[src/rtl/timer_sched.sv]
// Multi-channel tick-driven timer scheduler: per-channel periodic/one-shot counters
// whose expiries are queued as pending flags and delivered round-robin on a valid/ready port.
module timer_sched #(
  parameter int N_CH  = 4,
  parameter int CH_W  = 2,
  parameter int CNT_W = 16
) (
  input  logic             i_clk,
  input  logic             i_rst_n,
  input  logic             i_tick,
  input  logic             i_cfg_we,
  input  logic [CH_W-1:0]  i_cfg_ch,
  input  logic [CNT_W-1:0] i_cfg_period,
  input  logic             i_cfg_oneshot,
  input  logic             i_cfg_en,
  output logic             o_evt_valid,
  output logic [CH_W-1:0]  o_evt_ch,
  input  logic             i_evt_ready,
  output logic [N_CH-1:0]  o_active,
  output logic [N_CH-1:0]  o_overrun,
  output logic             o_dbg_state
);

  // Event port: o_evt_valid/o_evt_ch stay stable while offered; an event transfers on a
  // clock edge where o_evt_valid && i_evt_ready. A config write to the offered channel
  // without ready withdraws the offer.
  typedef enum logic {ST_IDLE = 1'b0, ST_OFFER = 1'b1} arb_state_t;

  arb_state_t       state, state_nxt;
  logic [CNT_W-1:0] period [N_CH];
  logic [CNT_W-1:0] cnt    [N_CH];
  logic [N_CH-1:0]  oneshot, active, pend, overrun;
  logic [N_CH-1:0]  wr_sel, expire, hs_clr, avail;
  logic [CH_W-1:0]  last, last_nxt, grant, evt_ch_nxt;
  logic             evt_valid_nxt, grant_found, offer_wr;

  always_comb begin
    wr_sel = '0;
    expire = '0;
    hs_clr = '0;
    for (int i = 0; i < N_CH; i++) begin
      wr_sel[i] = i_cfg_we && (int'(i_cfg_ch) == i);
      expire[i] = i_tick && active[i] && !wr_sel[i] && (cnt[i] == CNT_W'(1));
      hs_clr[i] = (state == ST_OFFER) && i_evt_ready && (int'(o_evt_ch) == i);
    end
  end

  always_ff @(posedge i_clk or negedge i_rst_n) begin
    if (!i_rst_n) begin
      for (int i = 0; i < N_CH; i++) begin
        period[i] <= '0;
        cnt[i]    <= '0;
      end
      oneshot <= '0;
      active  <= '0;
      pend    <= '0;
      overrun <= '0;
    end else begin
      for (int i = 0; i < N_CH; i++) begin
        if (wr_sel[i]) begin
          period[i]  <= i_cfg_period;
          cnt[i]     <= i_cfg_period;
          oneshot[i] <= i_cfg_oneshot;
          active[i]  <= i_cfg_en && (i_cfg_period != '0);
          pend[i]    <= 1'b0;
          overrun[i] <= 1'b0;
        end else begin
          if (i_tick && active[i])
            cnt[i] <= expire[i] ? period[i] : cnt[i] - CNT_W'(1);
          // A re-expiry in the same cycle as delivery keeps pend set without overrun.
          if (expire[i]) begin
            pend[i] <= 1'b1;
            if (pend[i] && !hs_clr[i]) overrun[i] <= 1'b1;
            if (oneshot[i]) active[i] <= 1'b0;
          end else if (hs_clr[i]) begin
            pend[i] <= 1'b0;
          end
        end
      end
    end
  end

  // Round-robin scan from last+1; channels being rewritten this cycle are skipped.
  always_comb begin
    avail       = pend & ~wr_sel;
    grant       = last;
    grant_found = 1'b0;
    for (int off = 1; off <= N_CH; off++) begin
      if (!grant_found && avail[(int'(last) + off) % N_CH]) begin
        grant       = CH_W'((int'(last) + off) % N_CH);
        grant_found = 1'b1;
      end
    end
  end

  assign offer_wr = i_cfg_we && (i_cfg_ch == o_evt_ch);

  always_comb begin
    state_nxt     = state;
    evt_valid_nxt = o_evt_valid;
    evt_ch_nxt    = o_evt_ch;
    last_nxt      = last;
    case (state)
      ST_IDLE: begin
        if (grant_found) begin
          state_nxt     = ST_OFFER;
          evt_valid_nxt = 1'b1;
          evt_ch_nxt    = grant;
        end
      end
      ST_OFFER: begin
        if (i_evt_ready) begin
          state_nxt     = ST_IDLE;
          evt_valid_nxt = 1'b0;
          last_nxt      = o_evt_ch;
        end else if (offer_wr) begin
          state_nxt     = ST_IDLE;
          evt_valid_nxt = 1'b0;
        end
      end
      default: begin
        state_nxt     = ST_IDLE;
        evt_valid_nxt = 1'b0;
      end
    endcase
  end

  always_ff @(posedge i_clk or negedge i_rst_n) begin
    if (!i_rst_n) begin
      state       <= ST_IDLE;
      o_evt_valid <= 1'b0;
      o_evt_ch    <= '0;
      last        <= CH_W'(N_CH - 1);
    end else begin
      state       <= state_nxt;
      o_evt_valid <= evt_valid_nxt;
      o_evt_ch    <= evt_ch_nxt;
      last        <= last_nxt;
    end
  end

  assign o_active    = active;
  assign o_overrun   = overrun;
  assign o_dbg_state = state;

endmodule

[config.mk]
export PLATFORM = ihp-sg13g2
export DESIGN_NAME = timer_sched
export DESIGN_NICKNAME = d
export VERILOG_FILES = /design/src/rtl/timer_sched.sv
export SDC_FILE = /design/constraint.sdc
export NUM_CORES = 1
export LEC_CHECK = 0
export BUFFER_PORTS_ARGS = -buffer_cell sg13g2_buf_2
export CAP_MARGIN = 30
export CORE_MARGIN = 22
export CORE_UTILIZATION = 40
export DETAILED_ROUTE_END_ITERATION = 12
export PLACE_DENSITY_LB_ADDON = 0.2
export SYNTH_ARGS = -nofsm -noshare
export SYNTH_HDL_FRONTEND = slang
export SYNTH_SLANG_ARGS = --single-unit
[constraint.sdc]
create_clock -name i_clk -period 3.9 [get_ports i_clk]
set_clock_uncertainty 0.2 [all_clocks]
set_input_delay 0.39 -clock i_clk [delete_from_list [all_inputs] [get_ports i_clk]]
set_output_delay 0.39 -clock i_clk [all_outputs]
set_load 0.01 [all_outputs]
==> results by group, run 1 <==
Critical path
  – WP buf/inv: 6
  – Crit path DAT: 1860 ps
  – Crit-path max cell delay: 320 ps
  – R2R setup slack: 2100 ps
  – Critical path launch point type: primary input
  – Worst Path Required: 3940 ps
  – CP endpoint kind: flop
  – FF-to-FF path depth: 6
  – Most used cell, CP: buf_1
  – Slowest CP cell: nand3b_1
  – CP cell instances: buf_2 > buf_1 > nand3b_1 > buf_1 > buf_1 > buf_1 > buf_1 > and2_1 > a22oi_1 > o21ai_1
  – Crit Reg-Reg Endpoint: cnt[8]
  – RR Startpoint: cnt[2]
  – CP Class: primary input to flop
  – Worst path top cell family by delay: buffers and inverters
  – Worst-path fanout max: 8

Timing
  – Setup-failing EPs final: 0
  – Max-fanout violation count: 1
  – Fin crit share: 46.8%
  – Setup TNS: 0 ps
  – Max Slew Vio Count: 0
  – Actual slew at the worst max-slew pin: 511 ps
  – FMAX: 548 MHz
  – Slew headroom: 79.6%
  – Tmin final: 1820 ps
  – Unrepaired setup endpoints after global routing: no
  – Fin. Hold Viols: 0

Layout
  – # diodes: 0
  – Layout area overhead: 12.6%
  – Layout cell share with drive strength beyond 1: 10.1%
  – Nets@finish: 1,006
  – Fin area: 16,300 sq um

Drt
  – Via Count: 6,608
  – First-pass iteration count of the detailed router: 4
  – Post-route ant nets: 0
  – Routed wire length: 30.0 mm
  – DR vias/cell: 6.68
  – First-iteration detailed-routing DRC count: 296
  – WL/cell: 30.4 um
  – DRC: 0

Logic synthesis
  – Yosys top cell area share: 50.6%
  – Post-synthesis simple-gate area fraction: 19.8%
  – Ranking of synthesized cells by area: dfrbpq_1, o21ai_1, mux2_1, nand2_1, a21oi_1
  – Syn Inst Count: 894
  – Sequential area share after synthesis: 50.6%
  – Mapped cell area: 14,500 sq um
  – Post-synth top cells: dfrbpq_1, o21ai_1, nand2_1, buf_1, inv_1
  – Top-count cell post-synth: dfrbpq_1
  – Compound-cell area share of the yosys netlist: 15.9%
  – #FFs+latches synth: 150
  – Synth Flop Type: dfrbpq_1
  – Yosys cell types: 35
  – Xor and xnor fraction of the mapped netlist area: 3.10%
  – Syn. warnings: 1
  – Top cell type by total area after synthesis: dfrbpq_1
  – Syn_area_per_cell: 16.2 sq um
  – Post-synthesis net count: 919
  – Largest family of logic cells by synthesized area: simple AND/OR/NAND/NOR gates
  – Mux contribution to synthesized area: 4.25%

Global route
  – Number of global-route vias before repair: 6,828
  – Global-route wire length before repair: 46.6 mm
  – Initial antenna violation count: 0
  – GR Overflow Total: 0
  – Largest net degree at the start of global routing: 17
  – GRT Overall Usage: 7.38%

Pwr
  – Power per Cell Area: 308 nW/um^2
  – Combinational share of power: 11.6%
  – Switching Fraction: 20.7%
  – Clock power share: 35.1%
  – Pint: 3.98 mW
  – Maximum VDD drop: 5.68 mV
  – Leak: 1310 nW
  – Switch Pwr: 1.04 mW
  – Seq pwr share: 53.2%

Die
  – Die X-Extent: 234 um
  – Tap cells: 0
  – Chip Height: 234 um
  – IO Pins: 37
  – Placement Rows: 50
  – Die ar.: 55,000 sq um
  – Core ar.: 35,900 sq um
  – Initial core utilization: 40.4%

Placed design
  – Port-buffer cells: 36
  – Post-DP HPWL: 22.0 mm
  – Routability Congestion: 0.476
  – Placed Area: 14,800 sq um

CTS
  – Later-pin clock latency in the skew report: 370 ps
  – Post CTS Setup Buffer Count: 0
  – Clock transition at the registers of the reported paths: 20 ps
  – Clk sinks: 150
  – CTS Hold Bufs: 0
  – H-tree depth: 5
  – Root Buffer: buf_8
  – Cts repair resizes: 0
  – Clk buf depth: 3
  – CTS buffer count: 49
  – CTS tree: done

Flow run
  – Max-Cap Viols: 0

Worst hold path
  – Worst Hold End: o_evt_valid
  – Hold crit path type: primary input to flop
  – Hold_sp: i_evt_ready
  – Hold Path Depth: 4

Outcome
  – Violated checks: max-fanout violations
  – Outcome: finished, violations left
==> cells in the final DEF, fill, tap and decap left out, drive strengths merged, types with 29 or more instances in the layout <==
master and count:
buf 159, nor3 32, mux2 34, inv 70
a21o 33, o21ai 103, nor2 55, nand2 87
a21oi 59, a22oi 29, dfrbpq 150
==> kinds of logic after synthesis <==
kind of cell / count (synthesis)
buffers and inverters: 134
flip-flops: 150
AND/OR/NAND/NOR: 314
XOR/XNOR: 31
multiplexers: 34
AO/OA/AOI/OAI: 231
==> power groups by stage <==
stage                     clock network, mW  logic, mW  registers, mW
after floorplan                           0      0.467           2.62
after global placement                    0      0.578           2.69
after detailed placement                  0      0.581           2.69
after CTS                              1.78      0.586           2.68
after global routing                   1.85      0.656           2.71
final                                  1.76      0.585           2.68
==> area by class of cell <==
class	count	area [sq um]
fillers	2155	19600
flip-flops and latches	150	7350
multi-input cells	610	6250
clock buffers	49	1500
repair buffers	110	864
inverters	60	327
clock inverters	10	54.4
==> layer usage <==
layer | part of all wire, % | routed length, um | vias up | track usage [%]
Metal5 | 0.0067 | 2 | - | 0
Metal4 | 1.5 | 460 | 2 | 0
Metal3 | 47 | 14100 | 89 | 12.6
Metal2 | 52 | 15500 | 3118 | 17.4
Metal1 | - | - | 3399 | -
==> sequential cells by signal (all words and copies together), names as in the netlist <==
name,count
cnt,64
period,64
o_active,4
o_overrun,4
oneshot,4
pend,4
last,2
o_evt_ch,2
o_dbg_state,1
o_evt_valid,1
==> worst register-to-register path, stage delays in order, from the launching register on <==
cell and delay, ps:
dfrbpq_1 220, nor4_2 230, nand3_1 260, nor4_2 230
buf_1 240, a221oi_1 150, o21ai_1 130
==> stage by stage <==
stage	std cells	power (mW)	hold WS, ps	worst slack, ps	utilization, %
3_5_place_dp	930	3.27	78.9	1700	41.2
3_3_place_gp	930	3.27	77.9	1760	41.2
4_1_cts	989	5.04	49.8	2090	45.5
5_1_grt	989	5.22	35.0	1930	45.5
2_1_floorplan	894	3.09	62.2	2240	-
6_report	989	5.03	71.2	2080	45.5
==> how the worst max path moves through the flow <==
stage / from / to / slack, ps / cells after the start
6_report: i_cfg_ch[0] / cnt[36] / 2080 / 10
2_1_floorplan: i_tick / cnt[49] / 2240 / 8
4_1_cts: cnt[2] / cnt[8] / 2090 / 6
3_5_place_dp: i_tick / cnt[24] / 1700 / 8
3_3_place_gp: i_tick / cnt[24] / 1760 / 8
5_1_grt: i_cfg_ch[0] / cnt[36] / 1930 / 10
No activity file was read; power rests on OpenSTA's default activity.
==> run 2, diff against run 1 <==
==> constraint.sdc (replaced) <==
create_clock -name i_clk -period 1.85 [get_ports i_clk]
set_clock_uncertainty 0.2 [all_clocks]
set_input_delay 0.185 -clock i_clk [delete_from_list [all_inputs] [get_ports i_clk]]
set_output_delay 0.185 -clock i_clk [all_outputs]
set_load 0.01 [all_outputs]
==> run 2 against run 1 <==
Against the previous run:
- hold slack got worse by 51 ps
- register-to-register slack got worse by 1900 ps
- core utilization increased by 1.7 points
- clock-buffer cell count unchanged
- first-iteration DRC count increased by 4.7%
- largest cell class unchanged
- die area unchanged
- the flow still finishes with violations (max-fanout violations)
- critical endpoint is now cnt[19]
==> results by group, run 2 (same netlist as run 1, synthesis figures left out) <==
CTS
  – CTS buffer count: 49
  – CTS tree: done
  – H-tree depth: 5
  – Clock transition at the registers of the reported paths: 20 ps
  – Clk buf depth: 3
  – Root Buffer: buf_8
  – Later-pin clock latency in the skew report: 370 ps
  – Clk sinks: 150
  – Cts repair resizes: 0

Drt
  – Routed wire length: 30.8 mm
  – DRC: 0
  – First-iteration detailed-routing DRC count: 310
  – Via Count: 6,783
  – WL/cell: 29.7 um
  – First-pass iteration count of the detailed router: 5
  – DR vias/cell: 6.53
  – Post-route ant nets: 0

Global route
  – Metal2 usage: 17.9%
  – GR Overflow Total: 0
  – Number of global-route vias before repair: 6,892
  – GRT Overall Usage: 7.51%
  – Global-route wire length before repair: 47.3 mm
  – Layer with the highest usage: Metal2
  – Initial antenna violation count: 0
  – Largest net degree at the start of global routing: 17
  – Metal3 Use GR: 12.7%
  – Metal4 GRT Util: 0%

Pwr
  – Switch Pwr: 2.24 mW
  – Combinational share of power: 12.1%
  – Pint: 8.44 mW
  – Clock power share: 35.0%
  – Pwr Total: 10.7 mW
  – Maximum VDD drop: 12.8 mV
  – Switching Fraction: 21.0%
  – Leak: 1280 nW
  – Power per Cell Area: 630 nW/um^2
  – Seq pwr share: 52.9%

Critical path
  – CP Class: primary input to flop
  – RR Startpoint: cnt[8]
  – CP cell instances: dlygate4sd3_1 > buf_2 > buf_1 > nand2_1 > nor2_1 > buf_2 > nand2_1 > o21ai_1 > a21o_1
  – Worst path top cell family by delay: buffers and inverters
  – R2R setup slack: 230 ps
  – CP Capture Point: cnt[19]
  – Slowest CP cell: dlygate4sd3_1
  – FF-to-FF path depth: 6
  – Worst-path fanout max: 7
  – CP endpoint kind: flop
  – CP Depth: 9
  – WP buf/inv: 4
  – Worst Path Required: 1900 ps
  – Crit path from: i_cfg_ch[1]
  – Crit Reg-Reg Endpoint: cnt[13]
  – Critical path launch point type: primary input
  – Crit path DAT: 1750 ps
  – Crit-path max cell delay: 380 ps

Die
  – Tap cells: 0
  – Chip Height: 234 um
  – Placement Rows: 50
  – Die ar.: 55,000 sq um
  – Initial core utilization: 40.4%
  – Die X-Extent: 234 um
  – Core ar.: 35,900 sq um
  – IO Pins: 37

Timing
  – Hold_ws: 19.8 ps
  – Setup TNS: 0 ps
  – Slew headroom: 85.0%
  – FMAX: 589 MHz
  – Setup-failing EPs final: 0
  – Unrepaired setup endpoints after global routing: no
  – Max-fanout violation count: 1
  – Max Slew Vio Count: 0
  – Actual slew at the worst max-slew pin: 377 ps
  – Tmin final: 1700 ps
  – Fin. Hold Viols: 0
  – Fin crit share: 91.8%

Layout
  – Commonest non-fill, non-tap cell in the layout: dfrbpq_1
  – Largest regs: cnt: 64 flops, period: 64 flops
  – Non-filler instance count after layout: 1,039
  – # diodes: 0
  – Commonest non-fill, non-tap cells in the layout: dfrbpq_1, o21ai_1, buf_1
  – Nets@finish: 1,056
  – Utilization after layout: 47.2%
  – Fill cells: 2,128
  – Layout cell share with drive strength beyond 1: 11.5%
  – Layout area overhead: 16.9%

Placed design
  – Routability Congestion: 0.476
  – Post-DP HPWL: 22.5 mm
  – Placed instance count: 961
  – Port-buffer cells: 36

Worst hold path
  – Hold crit path type: primary input to flop

Flow run
  – Max-Cap Viols: 0

Outcome
  – Outcome: finished, violations left
  – Violated checks: max-fanout violations
## run 2: worst register-to-register path, stage delays in order, from the launching register on
cell and delay, ps:
dfrbpq_1 200, or4_1 300, or4_1 210, nor4_2 200, buf_2 180, a22oi_1 80, o21ai_1 110
## run 2: routing by layer
| metal | part of all wire, % | wire length [um] |
|---|---|---|
| Metal2 | 51 | 15600 |
| Metal3 | 47 | 14400 |
| Metal4 | 2.5 | 786 |
| Metal5 | 0 | 0 |
## run 2: repair_timing
action                    4_1_cts  5_1_grt
hold endpoints to repair      117        0
hold buffers                   19        0
setup buffers                   0        0
## run 2: worst min-delay path by stage
stage,endpoint,start,slack (ps),cells past startpoint
after floorplan,period[56],period[56],60,2
after global placement,period[56],period[56],80,2
after detailed placement,o_overrun[2],o_overrun[2],80,2
after CTS,period[15],i_cfg_we,8,4
after global routing,period[15],i_cfg_we,30,4
final,period[15],i_cfg_we,20,4
## run 2: layout make-up
class,count,area [sq um],share of cell area [%]
Clock inverter,10,54.4,0.321
Timing Repair Buffer,160,1490,8.76
Clock buffer,49,1500,8.87
Sequential cell,150,7350,43.3
Inverter,60,327,1.93
Multi-Input combinational cell,610,6250,36.8
## run 2: through the flow
stage          instance area [sq um]  setup WS, ps
2_1_floorplan                  14500           378
3_3_place_gp                   15100           226
3_5_place_dp                   15100           214
4_1_cts                        17000           221
5_1_grt                        17000          64.2
6_report                       17000           153
## run 2: power by group through the flow
| stage | clock (mW) | sequential (mW) | combinational [mW] |
|---|---|---|---|
| after global routing | 3.92 | 5.71 | 1.44 |
| after floorplan | 0 | 5.52 | 0.984 |
| after global placement | 0 | 5.68 | 1.25 |
| after CTS | 3.76 | 5.65 | 1.29 |
| final | 3.74 | 5.65 | 1.30 |
| after detailed placement | 0 | 5.67 | 1.26 |
==> run 3, diff against run 2 <==
--- a/config.mk
+++ b/config.mk
@@ -5,11 +5,12 @@
 export SDC_FILE = /design/constraint.sdc
 export NUM_CORES = 1
 export LEC_CHECK = 0
-export BUFFER_PORTS_ARGS = -buffer_cell sg13g2_buf_2
 export CAP_MARGIN = 30
 export CORE_MARGIN = 22
 export CORE_UTILIZATION = 40
 export DETAILED_ROUTE_END_ITERATION = 12
+export DONT_BUFFER_PORTS = 1
+export MAX_ROUTING_LAYER = Metal4
 export PLACE_DENSITY_LB_ADDON = 0.2
 export SYNTH_ARGS = -nofsm -noshare
 export SYNTH_HDL_FRONTEND = slang
==> constraint.sdc (replaced) <==
create_clock -name i_clk -period 1.91 [get_ports i_clk]
set_clock_uncertainty 0.2 [all_clocks]
set_input_delay 0.191 -clock i_clk [delete_from_list [all_inputs] [get_ports i_clk]]
set_output_delay 0.191 -clock i_clk [all_outputs]
set_load 0.01 [all_outputs]
==> run 3 against run 2 <==
Against the previous run:
- the flow finishes with violations (negative hold slack, max-fanout violations)
- final area is 1.4% lower
- register-to-register slack better by 80 ps
- core utilization down 0.67 points
- power decreased by 4.1%
- sequential share of layout area increased by 0.62 points
- critical path depth shrank 3
- via count is 1.8% lower
==> results by group, run 3 (same netlist as run 1, synthesis figures left out) <==
Outcome
  – Outcome: finished, violations left
  – Violated checks: negative hold slack, max-fanout violations

Layout
  – Utilization after layout: 46.6%
  – Nets@finish: 999
  – Largest regs: cnt: 64 flops, period: 64 flops
  – Non-filler instance count after layout: 987
  – Layout cell share with drive strength beyond 1: 6.92%
  – Commonest non-fill, non-tap cell in the layout: dfrbpq_1
  – Commonest non-fill, non-tap cells in the layout: dfrbpq_1, o21ai_1, nand2_1
  – Layout area overhead: 15.3%

Flow run
  – Max-Cap Viols: 0

Critical path
  – Worst-path fanout max: 7
  – CP endpoint kind: flop
  – Crit path DAT: 1770 ps
  – CP Class: primary input to flop
  – Worst Path Required: 1960 ps
  – Critical path launch point type: primary input

Timing
  – Max-fanout violation count: 2
  – Actual slew at the worst max-slew pin: 360 ps
  – Fin. Hold Viols: 111
  – FMAX: 582 MHz
  – Slew headroom: 85.7%
  – Tmin final: 1720 ps
  – Unrepaired setup endpoints after global routing: no
  – Max Slew Vio Count: 0
  – Fin crit share: 90.0%
  – Hold_ws: -232 ps
  – Setup TNS: 0 ps
  – Post-route setup slack: 192 ps
  – Setup-failing EPs final: 0

Global route
  – Layer with the highest usage: Metal2
  – Metal2 usage: 18.6%
  – Metal4 GRT Util: 0.488%
  – GR Overflow Total: 0
  – Initial antenna violation count: 2
  – Metal3 Use GR: 13.3%
  – Global-route wire length before repair: 49.2 mm
  – Number of global-route vias before repair: 6,893
  – Largest net degree at the start of global routing: 151
  – GRT Overall Usage: 11.0%

CTS
  – Root Buffer: buf_8
  – Later-pin clock latency in the skew report: 370 ps
  – Clk buf depth: 3
  – CTS buffer count: 49
  – Clk sinks: 150
  – Clock transition at the registers of the reported paths: 30 ps
  – Post CTS Setup Buffer Count: 0
  – CTS tree: done
  – H-tree depth: 5

Die
  – Chip Height: 234 um
  – Initial core utilization: 40.4%
  – Tap cells: 0
  – Core ar.: 35,900 sq um
  – Placement Rows: 50
  – Die X-Extent: 234 um
  – Die ar.: 55,000 sq um
  – IO Pins: 37

Worst hold path
  – Hold crit path type: primary input to async pin

Pwr
  – Maximum VDD drop: 7.62 mV
  – Clock power share: 35.1%
  – Combinational share of power: 11.4%
  – Switch Pwr: 2.09 mW
  – Leak: 1300 nW
  – Seq pwr share: 53.4%
  – Pint: 8.16 mW
  – Switching Fraction: 20.4%
  – Power per Cell Area: 613 nW/um^2

Drt
  – WL/cell: 32.9 um
  – DR vias/cell: 6.75
  – DRC: 0
  – Via Count: 6,660
  – Routed wire length: 32.4 mm
  – First-pass iteration count of the detailed router: 4
  – Post-route ant nets: 0
  – First-iteration detailed-routing DRC count: 369

Placed design
  – Port-buffer cells: 0
  – Post-DP HPWL: 20.7 mm
  – Routability Congestion: 0.586
  – Pre-CTS setup slack: 301 ps
  – Placed instance count: 878
## run 3: changes by cell type in the layout (fill, tap and decap cells not counted)
cell / before / now
buf_16: 16 / 18
antennanp: 0 / 5
buf_2: 50 / 1
buf_1: 85 / 57
dlygate4sd2_1: 0 / 1
nor2_2: 1 / 2
buf_8: 35 / 33
dlygate4sd3_1: 19 / 42
nor2_1: 54 / 53
buf_4: 4 / 0
## run 3: metrics by stage
step / power (mW) / cell area (sq um)
finish: 10.2 / 16700
global route: 10.6 / 16700
CTS: 10.2 / 16600
detailed placement: 6.54 / 14300
global placement: 6.52 / 14300
floorplan: 6.30 / 14500
## run 3: path summary, 6_finish.rpt
path | from | to | slack [ps] | cells after the start
max | i_tick | cnt[2] | 190 | 6
min | i_rst_n | o_overrun[3] | -230 | 0
max reg2reg | cnt[52] | cnt[60] | 310 | 6
min reg2reg | period[37] | period[37] | 80 | 2
max in group asynchronous | i_rst_n | cnt[35] | 1120 | 3
min in group i_clk | i_cfg_ch[0] | period[61] | 0 | 3
## run 3: power by group through the flow
| stage | clock [mW] | sequential, mW | combinational, mW |
|---|---|---|---|
| after global routing | 3.76 | 5.55 | 1.32 |
| after global placement | 0 | 5.50 | 1.02 |
| after floorplan | 0 | 5.35 | 0.953 |
| after detailed placement | 0 | 5.50 | 1.04 |
| final | 3.60 | 5.48 | 1.17 |
| after CTS | 3.62 | 5.48 | 1.14 |
## run 3: layout make-up
cell class | count | area, sq um
clock inverter | 10 | 54.4
sequential | 150 | 7350
timing repair buffer | 103 | 1210
clock buffer | 49 | 1500
multi-input combinational | 610 | 6250
fill | 2122 | 19200
antenna | 5 | 27.2
inverter | 60 | 327
## run 3: layer usage
layer / share of wire [%] / routed length, um / vias up
Metal2: 50 / 16200 / 3117
Metal5: 0 / 0 / -
Metal3: 47 / 15200 / 146
Metal1: - / - / 3397
Metal4: 3.2 / 1030 / 0
## run 3: repair_timing
action | in CTS | in global routing
hold buffers | 42 | 3
resized for setup | 0 | 2
hold endpoints to repair | 283 | 39
endpoints found under the setup margin | 0 | 2
## run 3: worst max-delay path, cell delays in order
cell	delay, ps
dlygate4sd3_1	540
nand3b_1	250
nor4_1	310
nand2_1	150
nor2_2	180
a21o_1	150
